Note: the PDK is modified. The flow below ran on IHP SG13G2 with a modified .lib file, in which the cells' delays, pin capacitances and power were randomly rescaled. The results are therefore not those of the original IHP SG13G2. The other PDK files (.lef, .gds, wire RC) are unchanged.

## src/rtl/serial_subtractor_16b.sv

```systemverilog
// -----------------------------------------------------------------------------
// serial_subtractor_16b
//
// Digit-serial subtractor: computes diff = a - b - bin one DIGIT-wide slice per
// clock, least-significant slice first. The borrow travels between slices in a
// single carry flop (held as an inverted borrow, i.e. a + ~b + carry).
//
// Ports
//   clk        rising-edge clock
//   rst_n      asynchronous active-low reset
//   in_valid   operands valid
//   in_ready   block can accept operands (high only in IDLE)
//   a, b       minuend / subtrahend (WIDTH bits)
//   bin        borrow in
//   out_valid  result valid (high only in DONE)
//   out_ready  consumer accepts result
//   diff       a - b - bin, modulo 2^WIDTH
//   bout       borrow out: 1 when unsigned a < b + bin
//   ovf        signed two's-complement overflow
//   zero       diff == 0
// -----------------------------------------------------------------------------
module serial_subtractor_16b #(
  parameter int WIDTH = 16,
  parameter int DIGIT = 4
) (
  input  logic             clk,
  input  logic             rst_n,
  input  logic             in_valid,
  output logic             in_ready,
  input  logic [WIDTH-1:0] a,
  input  logic [WIDTH-1:0] b,
  input  logic             bin,
  output logic             out_valid,
  input  logic             out_ready,
  output logic [WIDTH-1:0] diff,
  output logic             bout,
  output logic             ovf,
  output logic             zero
);

  localparam int STEPS = WIDTH / DIGIT;
  localparam int CW    = (STEPS > 1) ? $clog2(STEPS) : 1;
  localparam logic [CW-1:0] LAST = CW'(STEPS - 1);

  typedef enum logic [1:0] {
    IDLE,
    BUSY,
    DONE
  } state_t;

  state_t          state;
  state_t          state_next;

  // Operands shift right by DIGIT each step, so the active slice is always
  // the low DIGIT bits; on the last step it holds the operand sign bits.
  logic [WIDTH-1:0] a_sh;
  logic [WIDTH-1:0] b_sh;
  logic             carry;      // inverted borrow between slices
  logic [CW-1:0]    cnt;        // index of the slice processed on the next edge
  logic [DIGIT:0]   slice_sum;  // {carry out, slice result}
  logic [WIDTH-1:0] diff_full;  // diff with the current slice merged in
  logic             last_step;

  assign in_ready  = (state == IDLE);
  assign out_valid = (state == DONE);
  assign last_step = (cnt == LAST);

  always_comb begin
    slice_sum = {1'b0, a_sh[DIGIT-1:0]} + {1'b0, ~b_sh[DIGIT-1:0]}
              + {{DIGIT{1'b0}}, carry};
  end

  // NOTE: every signal assigned in an always_comb gets a default first, so no
  // path leaves it unassigned and no latch is inferred.
  always_comb begin
    diff_full                     = diff;
    diff_full[cnt*DIGIT +: DIGIT] = slice_sum[DIGIT-1:0];
  end

  always_comb begin
    state_next = state;
    unique case (state)
      IDLE:    if (in_valid)  state_next = BUSY;
      BUSY:    if (last_step) state_next = DONE;
      DONE:    if (out_ready) state_next = IDLE;
      default:                state_next = IDLE;
    endcase
  end

  // NOTE: sequential state uses non-blocking assignments so every flop samples
  // the pre-edge values of the others, independent of statement order.
  always_ff @(posedge clk or negedge rst_n) begin
    if (!rst_n) state <= IDLE;
    else        state <= state_next;
  end

  // NOTE: the operand shift registers are reset along with the rest even
  // though their contents are don't-care in IDLE; it keeps the reset state of
  // the whole block deterministic at negligible cost for 2*WIDTH flops.
  always_ff @(posedge clk or negedge rst_n) begin
    if (!rst_n) begin
      a_sh  <= '0;
      b_sh  <= '0;
      carry <= 1'b0;
      cnt   <= '0;
      diff  <= '0;
      bout  <= 1'b0;
      ovf   <= 1'b0;
      zero  <= 1'b0;
    end else begin
      unique case (state)
        IDLE: begin
          if (in_valid) begin
            a_sh  <= a;
            b_sh  <= b;
            carry <= ~bin;  // a - b - bin == a + ~b + ~bin
            cnt   <= '0;
          end
        end
        BUSY: begin
          diff  <= diff_full;
          carry <= slice_sum[DIGIT];
          a_sh  <= a_sh >> DIGIT;
          b_sh  <= b_sh >> DIGIT;
          cnt   <= last_step ? '0 : cnt + 1'b1;
          if (last_step) begin
            bout <= ~slice_sum[DIGIT];
            // Overflow only when the operand signs differ and the result sign
            // departs from the minuend's sign.
            ovf  <= (a_sh[DIGIT-1] ^ b_sh[DIGIT-1])
                  & (slice_sum[DIGIT-1] ^ a_sh[DIGIT-1]);
            zero <= ~|diff_full;
          end
        end
        default: ;  // DONE: results held until the consumer takes them
      endcase
    end
  end

endmodule
```

## config.mk

```make
export PLATFORM = ihp-sg13g2
export DESIGN_NAME = serial_subtractor_16b
export DESIGN_NICKNAME = d
export VERILOG_FILES = /design/src/rtl/serial_subtractor_16b.sv
export SDC_FILE = /design/constraint.sdc
export NUM_CORES = 1
export LEC_CHECK = 0
export BUFFER_PORTS_ARGS = -buffer_cell sg13g2_buf_2
export CAP_MARGIN = 20
export CORE_MARGIN = 20
export CORE_UTILIZATION = 50
export DETAILED_ROUTE_END_ITERATION = 8
export LIB_FILES = /design/modified/sg13g2_stdcell_typ_1p20V_25C.lib
export PLACE_DENSITY = 0.85
export SETUP_SLACK_MARGIN = 0.15
export SYNTH_ARGS = -nofsm -noshare
export SYNTH_HDL_FRONTEND = slang
export SYNTH_SLANG_ARGS = --single-unit
```

## constraint.sdc

```tcl
create_clock -name clk -period 3.6 [get_ports clk]
set_input_delay 0.72 -clock clk [delete_from_list [all_inputs] [get_ports clk]]
set_output_delay 0.72 -clock clk [all_outputs]
set_load 0.005 [all_outputs]
```

## ihp-sg13g2_excerpts/config.mk

```make
# From ihp-sg13g2/config.mk (excerpt)
# The design's config.mk overrides what is set with ?=.
export DONT_USE_CELLS += \
sg13g2_lgcp_1 \
sg13g2_sighold \
sg13g2_slgcp_1 \
sg13g2_dfrbp_2
export IO_PLACER_V ?= Metal2
export IO_PLACER_H ?= Metal3
export MIN_ROUTING_LAYER    ?= Metal2
export MAX_ROUTING_LAYER    ?= Metal5
```

## ihp-sg13g2_excerpts/tech.lef

```lef
# From ihp-sg13g2/lef/sg13g2_tech.lef (excerpt)
LAYER Metal2
  TYPE ROUTING ;
  DIRECTION VERTICAL ;
  PITCH 0.48 ;
  WIDTH 0.20 ;
END Metal2
LAYER Metal3
  TYPE ROUTING ;
  DIRECTION HORIZONTAL ;
  PITCH 0.42 ;
  WIDTH 0.20 ;
END Metal3
LAYER Metal4
  TYPE ROUTING ;
  DIRECTION VERTICAL ;
  PITCH 0.48 ;
  WIDTH 0.20 ;
END Metal4
LAYER Metal5
  TYPE ROUTING ;
  DIRECTION HORIZONTAL ;
  PITCH 0.42 ;
  WIDTH 0.20 ;
END Metal5
# From ihp-sg13g2/lef/sg13g2_stdcell.lef (excerpt)
SITE CoreSite
  CLASS CORE ;
  SIZE 0.48 BY 3.78 ;
END CoreSite
```

## ihp-sg13g2_excerpts/setRC.tcl

```tcl
# From ihp-sg13g2/setRC.tcl (excerpt)
# Resistance in kohm and capacitance in pF, per um of wire. Final timing uses extracted values instead.
set_layer_rc -layer Metal2 -resistance 2.53519E-03 -capacitance 1.69121E-04
set_layer_rc -layer Metal3 -resistance 1.54329E-03 -capacitance 1.82832E-04
set_layer_rc -layer Metal4 -resistance 6.31424E-04 -capacitance 1.66454E-04
set_layer_rc -layer Metal5 -resistance 6.84051E-04 -capacitance 8.57431E-05
set_wire_rc -signal -resistance 2.07259E-03 -capacitance 1.73072E-04
set_wire_rc -clock -resistance 2.48603E-03 -capacitance 1.44812E-04
```

## ihp-sg13g2_excerpts/modified/cells.lib

```liberty
/* modified .lib: these are not the original PDK's values */
/* An excerpt, not the whole library; the values are the modified ones that the flow read. It holds,
   for a selection of cell families, the type with the most instances after synthesis of the first
   run. Some cells of the worst setup path after synthesis of the first run are included. Delay
   tables are given for some arcs of that path, cut to the rows and columns near its slews and
   loads. Where several tables fit an arc's edges, the slowest sets its delay; tables that set no
   delay on this path are left out. Further tables are examples, with their first few index points
   only. Everything else is left out. */
/* /design/modified/sg13g2_stdcell_typ_1p20V_25C.lib (modified) */
library (sg13g2_stdcell_typ_1p20V_25C) {
  delay_model : table_lookup;
  capacitive_load_unit (1,pf);
  leakage_power_unit : "1pW";
  time_unit : "1ns";
  voltage_unit : "1V";
  input_threshold_pct_fall : 50;
  input_threshold_pct_rise : 50;
  nom_voltage : 1.2;
  output_threshold_pct_fall : 50;
  output_threshold_pct_rise : 50;
  slew_lower_threshold_pct_fall : 20;
  slew_lower_threshold_pct_rise : 20;
  slew_upper_threshold_pct_fall : 80;
  slew_upper_threshold_pct_rise : 80;
  power_lut_template (POWER_7x7ds1) {
    variable_1 : input_transition_time;
    variable_2 : total_output_net_capacitance;
  }
  lu_table_template (TIMING_DELAY_7x7ds1) {
    variable_1 : input_net_transition;
    variable_2 : total_output_net_capacitance;
  }
  power_lut_template (passive_POWER_7x1ds1) {
    variable_1 : input_transition_time;
  }
  cell (sg13g2_a21oi_1) {
    area : 9.072;
    cell_leakage_power : 137.372;
    pin (Y) {
      direction : "output";
      function : "!((A1*A2)+B1)";
      timing () {
        related_pin : "B1";
        timing_sense : negative_unate;
        timing_type : combinational;
        when : "(A1 * !A2)";
        cell_fall (TIMING_DELAY_7x7ds1) {
          index_1 ("0.0966, 0.174, 0.3294");
          index_2 ("0.001, 0.0234");
          values ( \
            "0.0497748, 0.136191", \
            "0.0628759, 0.175171", \
            "0.0797369, 0.233634" \
          );
        }
      }
    }
    pin (A1) {
      direction : "input";
      capacitance : 0.00400851;
    }
    pin (A2) {
      direction : "input";
      capacitance : 0.00405582;
    }
    pin (B1) {
      direction : "input";
      capacitance : 0.00382813;
    }
  }
  cell (sg13g2_a22oi_1) {
    area : 10.8486;
    pin (Y) {
      direction : "output";
      function : "!((A1*A2)+(B1*B2))";
      timing () {
        related_pin : "B2";
        timing_sense : negative_unate;
        timing_type : combinational;
        when : "(A1 * !A2)";
        cell_fall (TIMING_DELAY_7x7ds1) {
          index_1 ("0.3294, 0.6408, 1.263");
          index_2 ("0.001, 0.0234, 0.039");
          values ( \
            "0.105747, 0.29725, 0.388141", \
            "0.136391, 0.392018, 0.508152", \
            "0.176564, 0.526583, 0.679468" \
          );
        }
      }
    }
    pin (A1) {
      direction : "input";
      capacitance : 0.0041278;
    }
    pin (A2) {
      direction : "input";
      capacitance : 0.00411727;
    }
    pin (B1) {
      direction : "input";
      capacitance : 0.00404037;
    }
    pin (B2) {
      direction : "input";
      capacitance : 0.00401047;
    }
  }
  cell (sg13g2_and2_1) {
    area : 9.072;
    cell_leakage_power : 158.251;
    pin (X) {
      direction : "output";
      function : "(A*B)";
      timing () {
        related_pin : "A";
        timing_sense : positive_unate;
        timing_type : combinational;
        cell_rise (TIMING_DELAY_7x7ds1) {
          index_1 ("0.0186, 0.0966, 0.174");
          index_2 ("0.001, 0.0234, 0.039");
          values ( \
            "0.0841978, 0.171554, 0.227057", \
            "0.125079, 0.213671, 0.269077", \
            "0.151906, 0.241548, 0.297241" \
          );
        }
      }
    }
    pin (A) {
      direction : "input";
      capacitance : 0.00289852;
    }
    pin (B) {
      direction : "input";
      capacitance : 0.00289118;
    }
  }
  cell (sg13g2_buf_1) {
    area : 7.2576;
    cell_leakage_power : 190.848;
    pin (X) {
      direction : "output";
      function : "A";
      timing () {
        related_pin : "A";
        timing_sense : positive_unate;
        timing_type : combinational;
        cell_rise (TIMING_DELAY_7x7ds1) {
          index_1 ("0.0186, 0.0966, 0.174");
          index_2 ("0.001, 0.0234, 0.039");
          values ( \
            "0.0715693, 0.166054, 0.228803", \
            "0.119483, 0.214888, 0.27774", \
            "0.149455, 0.245922, 0.308654" \
          );
        }
      }
    }
    pin (A) {
      direction : "input";
      capacitance : 0.00239919;
    }
  }
  cell (sg13g2_dfrbpq_1) {
    area : 48.9888;
    cell_leakage_power : 653.46;
    pin (Q) {
      direction : "output";
      function : "IQ";
      timing () {
        related_pin : "CLK";
        timing_sense : non_unate;
        timing_type : rising_edge;
        cell_rise (TIMING_DELAY_7x7ds1) {
          index_1 ("0.0186, 0.0966");
          index_2 ("0.001, 0.0234, 0.039");
          values ( \
            "0.184448, 0.261436, 0.312549", \
            "0.228782, 0.306448, 0.357698" \
          );
        }
      }
    }
    pin (CLK) {
      direction : "input";
      capacitance : 0.00288047;
      internal_power () {
        rise_power (passive_POWER_7x1ds1) {
          index_1 ("0.0186, 0.0966, 0.174");
          values ( \
            "0.0171225, 0.0165238, 0.0165647" \
          );
        }
      }
    }
    pin (D) {
      direction : "input";
      capacitance : 0.0014764;
    }
    pin (RESET_B) {
      direction : "input";
      capacitance : 0.00529013;
    }
    ff (IQ,IQN) {
      clear : "RESET_B'";
      clocked_on : "CLK";
      next_state : "D";
    }
  }
  cell (sg13g2_inv_1) {
    area : 5.4432;
    cell_leakage_power : 98.915;
    pin (Y) {
      direction : "output";
      function : "!(A)";
      timing () {
        related_pin : "A";
        timing_sense : negative_unate;
        timing_type : combinational;
        cell_fall (TIMING_DELAY_7x7ds1) {
          index_1 ("0.0186, 0.0966, 0.174");
          index_2 ("0.039, 0.0648");
          values ( \
            "0.149251, 0.228936", \
            "0.217675, 0.299124", \
            "0.274641, 0.363801" \
          );
        }
      }
    }
    pin (A) {
      direction : "input";
      capacitance : 0.0029248;
    }
  }
  cell (sg13g2_mux2_1) {
    area : 18.144;
    cell_leakage_power : 337.484;
    pin (X) {
      direction : "output";
      function : "(!S*A0)+(S*A1)";
      timing () {
        related_pin : "A0";
        timing_sense : positive_unate;
        timing_type : combinational;
        cell_rise (TIMING_DELAY_7x7ds1) {
          index_1 ("0.0186, 0.0966");
          index_2 ("0.001, 0.0234");
          values ( \
            "0.10809, 0.204709", \
            "0.156678, 0.253753" \
          );
        }
      }
    }
    pin (A0) {
      direction : "input";
      capacitance : 0.00294738;
    }
    pin (A1) {
      direction : "input";
      capacitance : 0.00305769;
    }
    pin (S) {
      direction : "input";
      capacitance : 0.00535333;
    }
  }
  cell (sg13g2_nand2_1) {
    area : 7.2576;
    cell_leakage_power : 123.493;
    pin (Y) {
      direction : "output";
      function : "!(A*B)";
      timing () {
        related_pin : "A";
        timing_sense : negative_unate;
        timing_type : combinational;
        cell_rise (TIMING_DELAY_7x7ds1) {
          index_1 ("0.0186, 0.0966");
          index_2 ("0.001, 0.0234");
          values ( \
            "0.0343042, 0.131159", \
            "0.0659955, 0.195565" \
          );
        }
      }
      internal_power () {
        related_pin : "B";
        rise_power (POWER_7x7ds1) {
          index_1 ("0.0186, 0.0966");
          index_2 ("0.001, 0.0234, 0.039");
          values ( \
            "0.0033184, 0.00356939, 0.0035274", \
            "0.00305888, 0.00333781, 0.00334665" \
          );
        }
      }
    }
    pin (A) {
      direction : "input";
      capacitance : 0.00349198;
    }
    pin (B) {
      direction : "input";
      capacitance : 0.00360353;
    }
  }
  cell (sg13g2_nor2_1) {
    area : 7.2576;
    cell_leakage_power : 97.0205;
    pin (Y) {
      direction : "output";
      function : "!(A+B)";
      timing () {
        related_pin : "B";
        timing_sense : negative_unate;
        timing_type : combinational;
        cell_rise (TIMING_DELAY_7x7ds1) {
          index_1 ("0.0966, 0.174");
          index_2 ("0.001, 0.0234, 0.039");
          values ( \
            "0.082812, 0.288527, 0.416601", \
            "0.100357, 0.335758, 0.465659" \
          );
        }
      }
    }
    pin (A) {
      direction : "input";
      capacitance : 0.00294946;
    }
    pin (B) {
      direction : "input";
      capacitance : 0.00283149;
    }
  }
  cell (sg13g2_o21ai_1) {
    area : 9.072;
    cell_leakage_power : 145.636;
    pin (Y) {
      direction : "output";
      function : "!((A1+A2)*B1)";
      timing () {
        related_pin : "B1";
        timing_sense : negative_unate;
        timing_type : combinational;
        when : "(!A1 * A2)";
        cell_rise (TIMING_DELAY_7x7ds1) {
          index_1 ("0.0186, 0.0966");
          index_2 ("0.001, 0.0234, 0.039");
          values ( \
            "0.0314536, 0.124636, 0.187381", \
            "0.0599904, 0.176707, 0.240817" \
          );
        }
      }
      internal_power () {
        related_pin : "B1";
        rise_power (POWER_7x7ds1) {
          index_1 ("0.0186, 0.0966");
          index_2 ("0.001, 0.0234, 0.039");
          values ( \
            "0.00284813, 0.00371182, 0.003699", \
            "0.0025902, 0.00331488, 0.00338042" \
          );
        }
      }
    }
    pin (A1) {
      direction : "input";
      capacitance : 0.00418072;
    }
    pin (A2) {
      direction : "input";
      capacitance : 0.00414234;
    }
    pin (B1) {
      direction : "input";
      capacitance : 0.00397994;
    }
  }
  cell (sg13g2_or2_1) {
    area : 9.072;
    cell_leakage_power : 153.959;
    pin (X) {
      direction : "output";
      function : "(A+B)";
      timing () {
        related_pin : "A";
        timing_sense : positive_unate;
        timing_type : combinational;
        cell_rise (TIMING_DELAY_7x7ds1) {
          index_1 ("0.0186, 0.0966");
          index_2 ("0.001, 0.0234");
          values ( \
            "0.0501664, 0.108883", \
            "0.0832421, 0.142425" \
          );
        }
      }
    }
    pin (A) {
      direction : "input";
      capacitance : 0.00224656;
    }
    pin (B) {
      direction : "input";
      capacitance : 0.00209038;
    }
  }
  cell (sg13g2_xnor2_1) {
    area : 14.5152;
    cell_leakage_power : 449.912;
    pin (Y) {
      direction : "output";
      function : "!(A^B)";
      timing () {
        related_pin : "A";
        timing_sense : non_unate;
        timing_type : combinational;
        cell_rise (TIMING_DELAY_7x7ds1) {
          index_1 ("0.0186, 0.0966");
          index_2 ("0.001, 0.0234, 0.039");
          values ( \
            "0.0478686, 0.164045, 0.243185", \
            "0.0721053, 0.192353, 0.271814" \
          );
        }
      }
    }
    pin (A) {
      direction : "input";
      capacitance : 0.0062964;
    }
    pin (B) {
      direction : "input";
      capacitance : 0.00569891;
    }
  }
}
```

(results with the modified .lib)
# After elaboration in Yosys (flattened, before gate mapping)
# Index checks and enable logic that the tools add are counted.
classes:
  shift: 2
  bitwise_logic: 6
  n_eq_ne: 6
  n_reduce_logical: 7
  n_addsub: 4
  mux: 14
ops:
  columns: ["operator", "count"]
  rows:
  - ["one-hot mux 16 bit (2 select lines)", 2]
  - ["negator 4 -> 34 bit", 1]
  - ["variable shift 4 x 34 -> 16 bit, first input constant", 1]
  - ["variable part select 4 x 34 -> 16 bit", 1]
  - ["2-to-1 mux 16 bit", 2]
  - ["bitwise mux 16 bit", 1]
  - ["OR reduction 16 bit", 1]
  - ["2-to-1 mux 2 bit", 5]
  - ["one-hot mux 2 bit (3 select lines)", 1]
  - ["adder 4 x 4 -> 5 bit", 1]
  - ["adder 5 x 1 -> 5 bit", 1]
  - ["equality test 2 bit, second input constant", 2]
  - ["!= test 2 bit, second input constant", 2]
  - ["NOT 4 bit", 1]
  - ["one-hot mux 2 bit (2 select lines)", 1]
  - ["AND reduction 2 bit", 2]
  - ["AND reduction 3 bit", 1]
  - ["adder 2 x 1 -> 2 bit, second input constant", 1]
  - ["equality test 2 x 1 -> 1 bit, second input constant", 1]
  - ["logical NOT 2 bit", 1]
  - ["!= test 2 x 1 -> 1 bit, second input constant", 1]
  - ["NOT 1 bit", 2]
  - ["one-hot mux 1 bit (2 select lines)", 1]
  - ["nonzero test 2 bit", 1]
  - ["4 further kinds", 5]
word_totals:
  inputBits: 37
  elab_cells: 48
  register_bits: 56

# Logic depth before layout (Yosys ltp)
# Gate-level depths: netlist of the first run.
depth:
  ltp_word: 7
  depth_mapped: 8
  mapped_depth_nobuf: 6

# Worst setup path after synthesis of the first run
# No wires, ideal clock.
synth_path:
  kind: "input to register"
  from: "input in_valid"
  to: "register carry"
  path_buffers: 0
  path_slack_ps: 1757
  stages: 6
  arrival_time_ps: 1682
  path_cell_list: "inv_1 -> nor2_1 -> a22oi_1 -> nor2_1 -> a21oi_1 -> o21ai_1"
synth_via:
  elab_chain_cells: 2
synth_lines:
  columns: ["item", "line_no", "rtl"]
  rows:
  - ["start: declaration", "28", "input logic in_valid,"]
  - ["!= test 2 bit (no line)", null, null]
  - ["AND reduction 2 bit (no line)", null, null]
  - ["end signal: assignment", "116", "carry <= ~bin;"]
  - ["end signal: assignment", "122", "carry <= slice_sum[DIGIT];"]
  - ["end: declaration", "58", "logic carry;"]
# Every way passes these cells.
# A chain may end at the register's enable or synchronous reset.

# Final worst setup path of the first run
layout_path:
  from: "register state[1]"
  to: "register zero"
layout_via:
  elab_chain_cells: 2
layout_lines:
  columns: ["item", "line_no", "rtl"]
  rows:
  - ["start: declaration", "51", "state_t state;"]
  - ["start signal: assignment", "94", "else state <= state_next;"]
  - ["equality test 2 x 1 -> 1 bit", "111", "unique case (state)"]
  - ["AND reduction 2 bit (no line)", null, null]
  - ["end signal: assignment", "132", "zero <= ~|diff_full;"]
  - ["end: declaration", "38", "output logic zero"]
# Every way passes these cells.

# Cells and area after synthesis of the first run, for the excerpt's cell types
synth_cells_by_type:
  columns: ["cell", "count", "total_area_um2"]
  rows:
  - ["dfrbpq_1", 56, 2743.4]
  - ["o21ai_1", 43, 390.1]
  - ["nand2_1", 42, 304.8]
  - ["a21oi_1", 30, 272.2]
  - ["and2_1", 24, 217.7]
  - ["nor2_1", 15, 108.9]
  - ["mux2_1", 13, 235.9]
  - ["buf_1", 13, 94.3]
  - ["a22oi_1", 10, 108.5]
  - ["inv_1", 8, 43.5]
  - ["xnor2_1", 5, 72.6]
  - ["or2_1", 2, 18.1]
  - ["other types (12)", 24, 290.3]
  - ["total", 285, 4900.3]

# Cell delays on the worst setup path before layout of the first run
# No wires, ideal clock.
synth_launch:
  kind: "input to register"
  input_arrival_ns: 0.7200
synth_path_arcs:
  columns: ["cell", "arc", "edge_in_out", "in_slew_ns", "output_load_pF", "arc_delay_ns"]
  rows:
  - ["inv_1", "A->Y", "rise->fall", 0.0000, 0.0392, 0.1336]
  - ["nor2_1", "B->Y", "fall->rise", 0.1685, 0.0376, 0.4507]
  - ["a22oi_1", "B2->Y", "rise->fall", 0.4651, 0.0028, 0.1363]
  - ["nor2_1", "B->Y", "fall->rise", 0.1368, 0.0039, 0.1208]
  - ["a21oi_1", "B1->Y", "rise->fall", 0.1023, 0.0039, 0.0620]
  - ["o21ai_1", "B1->Y", "fall->rise", 0.0866, 0.0015, 0.0587]
synth_capture:
  arrival_time_ns: 1.6821
  required_time_ns: 3.4392
  path_slack_ns: 1.7570

(results with the modified .lib)
==> results of run 1 <==
==> worst max-delay path, stage by stage (launching register included) <==
cell and delay, ns:
dfrbpq_1 0.32, nor2b_2 0.30, nand3_1 0.67, nor4_2 0.30, nand4_1 0.24, nor3_1 0.20
a21o_1 0.17
==> path summary, 6_finish.rpt <==
check	cells after the start	slack, ns	end
max	6	1.27	zero$_DFFE_PN0P_
min	2	0.38	diff[12]$_DFFE_PN0P_
max reg2reg	6	1.27	zero$_DFFE_PN0P_
min reg2reg	2	0.38	diff[12]$_DFFE_PN0P_
max in group asynchronous	3	2.09	b_sh[5]$_DFFE_PN0P_
min in group asynchronous	1	0.65	diff[11]$_DFFE_PN0P_
==> area by class of cell <==
| type | count | share of cell area, % |
|---|---|---|
| Timing Repair Buffer | 88 | 13.2 |
| Multi-Input combinational cell | 206 | 35.0 |
| Clock buffer | 9 | 2.32 |
| Sequential cell | 56 | 48.7 |
| Inverter | 8 | 0.773 |
==> power breakdown <==
group	total, uW	switching (uW)	internal [uW]
clock	226	123	103
sequential	2010	133	1880
combinational	1050	521	524
==> per-stage QoR <==
stage               setup WS [ns]  utilization (%)  cell area (um2)  total power [uW]
floorplan                    1.76                -             4900              2800
global placement             1.35             59.2             5500              3040
detailed placement           1.29             59.2             5500              3080
CTS                          1.28             60.6             5630              3290
global route                 1.09             60.6             5630              3420
finish                       1.27             60.6             5630              3280
==> state kept, by name, indices dropped and copies added (netlist names) <==
| name | count |
|---|---|
| zero | 1 |
| state | 2 |
| diff | 16 |
| carry | 1 |
| bout | 1 |
| cnt | 2 |
| b_sh | 16 |
| ovf | 1 |
| a_sh | 16 |
==> cell families after synthesis <==
logic type	count (synthesis)
buffers and inverters	23
DFF	56
and+or+nand+nor	101
AOI/OAI and AO/OA	85
xor gates and xnor gates	7
muxes	13
==> cells in the final DEF, fill, tap and decap left out <==
master,n
nand4_1,1
buf_2,57
buf_4,9
nor3_1,3
a21o_1,1
nor2b_1,4
a22oi_1,10
xor2_1,2
inv_1,8
a21oi_1,30
mux2_1,13
nand3_1,4
nor2_1,15
nand2b_1,3
or2_1,2
nor2b_2,1
nand2_1,42
a221oi_1,1
or4_1,1
nor4_2,1
dfrbpq_1,56
xnor2_1,5
and2_1,24
buf_1,31
o21ai_1,43
==> routing by layer <==
layer   up-vias  track usage [%]
Metal1     1182                -
Metal4        3                0
Metal5        -                0
Metal3       34             9.92
Metal2     1002             17.1
==> flow_summary.toml, run 1 <==
[timing]
fmaxAchievable_mhz = 429
fin_tns_setup_ns = 0
period_share_pct = 64.8
fin_skew_ns = 0.00582
setup_viol = 0
rsz0062_at_grt = "no"
hold_viol = 0
tightestPinTransition_ns = 0.638
whs_ns = 0.377
layout_min_cycle_time_ns = 2.33
slew_viol_final = 0
drv_fanout = 0
relSlewSlack_pct = 74.6

[yosys]
synth-main-ff-cell = "dfrbpq_1"
netlist_top_cells_count = "dfrbpq_1 (56), o21ai_1 (43), nand2_1 (42)"
ys_seq_area_share_pct = 56.0
synthTopCellsByArea = "dfrbpq_1 (56%), o21ai_1 (8.0%), nand2_1 (6.2%)"
syn_inst = 285
synth_compound_area_share_pct = 16.3
netlist.area_leader.share_pct = 56.0
synth_top_area_cell = "dfrbpq_1"
synth_mux_area_share_pct = 4.81
yosys_warnings = 1
yosysUniqueCellTypes = 24
ys_ff_latch = 56
syn_nets = 322
synth_comb_area_leader = "simple AND/OR/NAND/NOR gates"
synth-xor-area-share_pct = 2.07
synth_most_common_cell = "dfrbpq_1"
synth.cell_area_mm2 = 0.00490
synth-simple-area-share_pct = 17.1
syn_avg_cell_area_um2 = 17.2

[power]
leakagePower_uw = 0.555
irDropWorstVdd_v = 0.00650
powerDensity_mw_per_mm2 = 582

[routing]
drt-pass1-iter-count = 4
num_vias = 2221
wl_metal2_um = 4920
drc_errors = 0
routed.top_layer = "Metal5"
dr_wl_metal4_um = 205
wl_um = 9040
wl_per_cell_um = 24.6
via_per_inst = 6.05
drt_iter0_drc = 108
route.metal3.wl_um = 3900
ant_nets = 0

[layout]
multi_input_area_mm2 = 0.00197
nets = 406
stdcell_count = 367
area_growth_pct = 14.9
fill_cells = 478
drive_gt1_share_pct = 18.5
diodes = 0
regArea_mm2 = 0.00274

[clock_network]
path_clk_slew_ns = 0.07
h-tree-depth = 3
cts_buffers = 9
clock_latency_ns = 0.36
root_buffer = "buf_4"
hold_buffers = 0
cts_buffer_depth = 2
cts_resized = 0
cts_tree = "built"
clock_sinks = 56
cts_setup_buffers = 0

[global_routing]
overflow = 0
grt_pass1_vias = 2215
grt_use_total_pct = 6.53
antenna_found_initial = 0
grt_start_max_net_pins = 9
grt_pass1_wl_um = 14100

[place]
io_buffers = 57
globalplace.congestion = 0.514
place_inst = 358
dp_hpwl_um = 7250

[critical_path]
worstSetupPathType = "reg2reg"
r2r_start = "state[1]$_DFFE_PN0P_"
cp-startpoint = "state[1]$_DFFE_PN0P_"
cp-start-kind = "flip-flop"
required_ns = 3.82
worstSetupEndpointType = "flip-flop"
arrival_ns = 2.56
critPathMaxFanout = 8

[floorplan]
coreArea_mm2 = 0.00930
initial_utilization_pct = 52.7
num_rows = 25
die_w_um = 139
die_h_um = 139
ios = 58
well_tap_count = 0
die_area_mm2 = 0.0193

[worst_hold_path]
hp-start = "diff[12]$_DFFE_PN0P_"
hold_path_class = "reg2reg"

[outcome]
status = "finished clean"

[job]
max_cap_violations = 0
(Power assumes the default switching activity.)
==> run 2, diff against run 1 <==
PLACE_DENSITY = 0.88   (was 0.85)
clock period = 2 ns   (was 3.6 ns; I/O delays follow)
(results with the modified .lib)
==> run 2 against run 1 <==
Maximum frequency grew 37%. First-iteration DRC count grew 64%. Sequential cell count is the same. Via count shrank 0.54%. Register-to-register slack lost 0.97 ns. Final area grew 0.90%. Die area is the same. Non-clock buffer count grew 3. Combinational power grew 84%. Setup slack lost 0.97 ns. Cell count grew 0.82%.
==> flow_summary.toml, run 2 (synthesized netlist as in run 1, its figures left out) <==
[timing]
slew_viol_final = 0
relSlewSlack_pct = 78.9
setup_viol = 0
fin_ws_ns = 0.292
drv_fanout = 0
hold_viol = 0
rsz0062_at_grt = "no"
fin_tns_setup_ns = 0
fin_skew_ns = 0.00999
period_share_pct = 85.4
layout_min_cycle_time_ns = 1.71
tightestPinTransition_ns = 0.530
fmaxAchievable_mhz = 585

[routing]
num_vias = 2209
drt_iter0_drc = 177
ant_nets = 0
wl_per_cell_um = 25.9
drt-pass1-iter-count = 4
via_per_inst = 5.97
wl_um = 9570
drc_errors = 0

[critical_path]
cp_num_buf_inv = 0
critPathMaxFanout = 5
slowest_delay_ns = 0.31
worstSetupPathType = "reg2reg"
cp-startpoint = "carry$_DFFE_PN0P_"
required_ns = 2.23
cp_slowest_cell = "dfrbpq_1"
cp-start-kind = "flip-flop"
arrival_ns = 1.94
path_cells = "nand2_1 > a221oi_1 > o21ai_1 > nand2_1 > mux2_1 > mux2_1"
r2r_start = "carry$_DFFE_PN0P_"
worstSetupEndpointType = "flip-flop"
cpLargestDelayFamily = "compound AO/OA/AOI/OAI gates"

[floorplan]
die_w_um = 139
die_area_mm2 = 0.0193
num_rows = 25
coreArea_mm2 = 0.00930
die_h_um = 139
initial_utilization_pct = 52.7
well_tap_count = 0
ios = 58

[place]
io_buffers = 57
dp_hpwl_um = 7730
globalplace.congestion = 0.537
place_ws_ns = 0.230

[power]
pwr-share-seq_pct = 60.7
powerDensity_mw_per_mm2 = 1050
leakagePower_uw = 0.545
intPower_uw = 4540
switchingPower_uw = 1420
p_sw_share_pct = 23.9
p_comb_share_pct = 32.3
irDropWorstVdd_v = 0.00789
p_clk_share_pct = 6.9

[layout]
reg_top3 = "a_sh: 16 flops, b_sh: 16 flops, diff: 16 flops"
multi_input_area_mm2 = 0.00198
diodes = 0
fill_cells = 481
nets = 409
final_cell_mix = "buf_2 (67), dfrbpq_1 (56), o21ai_1 (43)"
area_growth_pct = 16.0
drive_gt1_share_pct = 21.6
layout_commonest_cell = "buf_2"
regArea_mm2 = 0.00274
final_util_pct = 61.1

[clock_network]
cts_buffers = 9
hold_buffers = 0
clock_sinks = 56
cts_tree = "built"
h-tree-depth = 3
path_clk_slew_ns = 0.07
cts_buffer_depth = 2
root_buffer = "buf_4"
clock_latency_ns = 0.37

[global_routing]
overflow = 0
grt_pass1_vias = 2245
grt_use_total_pct = 6.93
antenna_found_initial = 0
grt_pass1_wl_um = 14900
grt_start_max_net_pins = 9

[worst_hold_path]
hp-start = "a[6]"
hold_path_class = "in2reg"

[outcome]
status = "finished clean"

[job]
max_cap_violations = 0
run 2: cell types whose count changed in the layout (fill, tap and decap cells not counted):
cell / before / now
buf_2: 57 / 67
buf_1: 31 / 23
buf_4: 9 / 10
nand2_1: 42 / 41
nand2_2: 0 / 1
run 2: what timing repair did:
action                     CTS  global route
gates resized for setup      0             4
setup buffers                0             1
setup endpoints to repair    0            18
run 2: tightest hold or removal path: stages:
cell and delay, ns:
buf_2 0.09, a21oi_1 0.08, o21ai_1 0.06
run 2: area by class of cell:
cell class	instances	share of cell area, %
Inverter	8	0.766
Timing Repair Buffer	91	13.9
Sequential cell	56	48.3
Clock buffer	9	2.30
Multi-Input combinational cell	206	34.8
run 2: through the flow:
| stage | total power, uW | cell area (um2) | cells | hold WS, ns |
|---|---|---|---|---|
| final | 5960 | 5680 | 370 | 0.304 |
| after global routing | 6220 | 5680 | 370 | 0.275 |
| after CTS | 5960 | 5670 | 369 | 0.295 |
| after detailed placement | 5580 | 5540 | 360 | 0.360 |
| after global placement | 5490 | 5540 | 360 | 0.351 |
| after floorplan | 5030 | 4900 | 285 | 0.339 |
run 2: routing by layer:
metal   part of all wire [%]  GRT usage, %  vias to the layer above  routed length, um
Metal5                     0             0                        -                  0
Metal4                   2.7         0.216                        0                262
Metal1                     -             -                     1189                  -
Metal3                    41          10.4                       46               3970
Metal2                    56          18.1                      974               5340
run 2: path summary, 6_finish.rpt:
check	endpoint	slack (ns)	cells past startpoint
min reg2reg	b_sh[6]$_DFFE_PN0P_	0.38	2
min	a_sh[6]$_DFFE_PN0P_	0.30	3
max reg2reg	ovf$_DFFE_PN0P_	0.29	6
max in group asynchronous	diff[6]$_DFFE_PN0P_	1.00	3
max	ovf$_DFFE_PN0P_	0.29	6
min in group asynchronous	a_sh[11]$_DFFE_PN0P_	0.34	1
run 2: power by group through the flow:
stage	clock, uW	sequential [uW]	combinational (uW)
after floorplan	0	3610	1430
after global placement	0	3650	1840
after detailed placement	0	3670	1910
after CTS	419	3620	1920
after global routing	451	3660	2110
final	414	3620	1930
==> run 3, diff against run 2 <==
BUFFER_PORTS_ARGS = not set   (was -buffer_cell sg13g2_buf_2)
DONT_BUFFER_PORTS = 1   (was not set)
PLACE_DENSITY = 0.81   (was 0.88)
(results with the modified .lib)
==> run 3 against run 2 <==
Clock skew about the same. Wire length shrank 5.4%. Sequential share of layout area is 5.2 points higher. Global-route usage decreased by 0.64 points. Sequential cell count did not move. Critical path type unchanged.
==> flow_summary.toml, run 3 (synthesized netlist as in run 1, its figures left out) <==
[outcome]
status = "finished clean"

[floorplan]
die_h_um = 139
num_rows = 25
initial_utilization_pct = 52.7
ios = 58
well_tap_count = 0
die_w_um = 139
coreArea_mm2 = 0.00930
die_area_mm2 = 0.0193

[timing]
period_share_pct = 86.9
whs_ns = 0.146
fin_tns_setup_ns = 0
slew_viol_final = 0
fin_skew_ns = 0.00952
drv_fanout = 0
relSlewSlack_pct = 85.2
layout_min_cycle_time_ns = 1.74
hold_viol = 0
setup_viol = 0
rsz0062_at_grt = "yes"
tightestPinTransition_ns = 0.370
fmaxAchievable_mhz = 575

[routing]
drt_iter0_drc = 135
wl_per_cell_um = 29.3
num_vias = 2026
drc_errors = 0
drt-pass1-iter-count = 4
wl_um = 9050
ant_nets = 0
via_per_inst = 6.56

[clock_network]
hold_buffers = 0
cts_buffers = 9
cts_tree = "built"
root_buffer = "buf_4"
cts_buffer_depth = 2
clock_sinks = 56
h-tree-depth = 3
clock_latency_ns = 0.37
path_clk_slew_ns = 0.07

[global_routing]
overflow = 0
grt_use_total_pct = 6.29
grt_pass1_vias = 2029
grt_start_max_net_pins = 57
antenna_found_initial = 0
grt_pass1_wl_um = 13500

[critical_path]
worstSetupPathType = "reg2reg"
required_ns = 2.24
cp-start-kind = "flip-flop"
critPathMaxFanout = 4
worstSetupEndpointType = "flip-flop"
arrival_ns = 1.97

[layout]
diodes = 0
area_growth_pct = 4.74
drive_gt1_share_pct = 6.15
final_cell_mix = "dfrbpq_1 (55), o21ai_1 (43), nand2_1 (42)"
layout_commonest_cell = "dfrbpq_1"
reg_top3 = "a_sh: 16 flops, b_sh: 16 flops, diff: 16 flops"
nets = 348
fill_cells = 515

[worst_hold_path]
hold_path_class = "in2async"

[place]
globalplace.congestion = 0.521
io_buffers = 0
dp_hpwl_um = 6760

[job]
max_cap_violations = 0
run 3: changes by cell type in the layout (fill, tap and decap cells not counted), sizes merged:
cell and change:
buf -61
run 3: worst max-delay path, stage by stage (launching register included):
cell and delay [ns]:
dfrbpq_1 0.29, nand2_1 0.15, a221oi_1 0.30, o21ai_1 0.24, nand2_1 0.18, mux2_1 0.27, mux2_1 0.17
run 3: final timing paths:
kind / from / endpoint / slack [ns] / cells after the start
setup reg to reg: a_sh[0]$_DFFE_PN0P_ / ovf$_DFFE_PN0P_ / 0.26 / 6
min in group clk: a[13] / a_sh[13]$_DFFE_PN0P_ / 0.20 / 2
max in group asynchronous: rst_n / diff[11]$_DFFE_PN0P_ / 1.80 / 0
setup / recovery: a_sh[0]$_DFFE_PN0P_ / ovf$_DFFE_PN0P_ / 0.26 / 6
hold reg to reg: b_sh[6]$_DFFE_PN0P_ / b_sh[6]$_DFFE_PN0P_ / 0.38 / 2
hold / removal: rst_n / b_sh[9]$_DFFE_PN0P_ / 0.15 / 0
run 3: per-stage QoR:
step,util (%),instance area [um2],worst slack [ns],instances
3_5_place_dp,53.1,4940,0.267,292
2_1_floorplan,-,4900,0.382,285
3_3_place_gp,53.1,4940,0.343,292
6_report,55.2,5130,0.262,309
4_1_cts,54.5,5070,0.195,301
5_1_grt,55.2,5130,0.127,309
run 3: cell type report:
class                           instances  area, um2  area share (%)
Clock buffer                            9        131            2.55
Sequential cell                        56       2750            53.5
Inverter                                8       43.5           0.848
Timing Repair Buffer                   30        241            4.70
Multi-Input combinational cell        206       1970            38.4
run 3: layer usage:
layer / part of all wire (%) / wire [um] / vias up / track usage, %
Metal3: 48 / 4300 / 27 / 10.8
Metal5: 0 / 0 / - / 0
Metal1: - / - / 1064 / -
Metal2: 51 / 4610 / 935 / 14.8
Metal4: 1.5 / 140 / 0 / 0
run 3: repair_timing:
action                     4_1_cts  5_1_grt
gates resized for setup          0        2
setup buffers                    0        8
setup endpoints to repair        0       21
Power of run 3 is not shown: default switching activity piles up to over one toggle a cycle in this logic, so the estimate is an artifact.
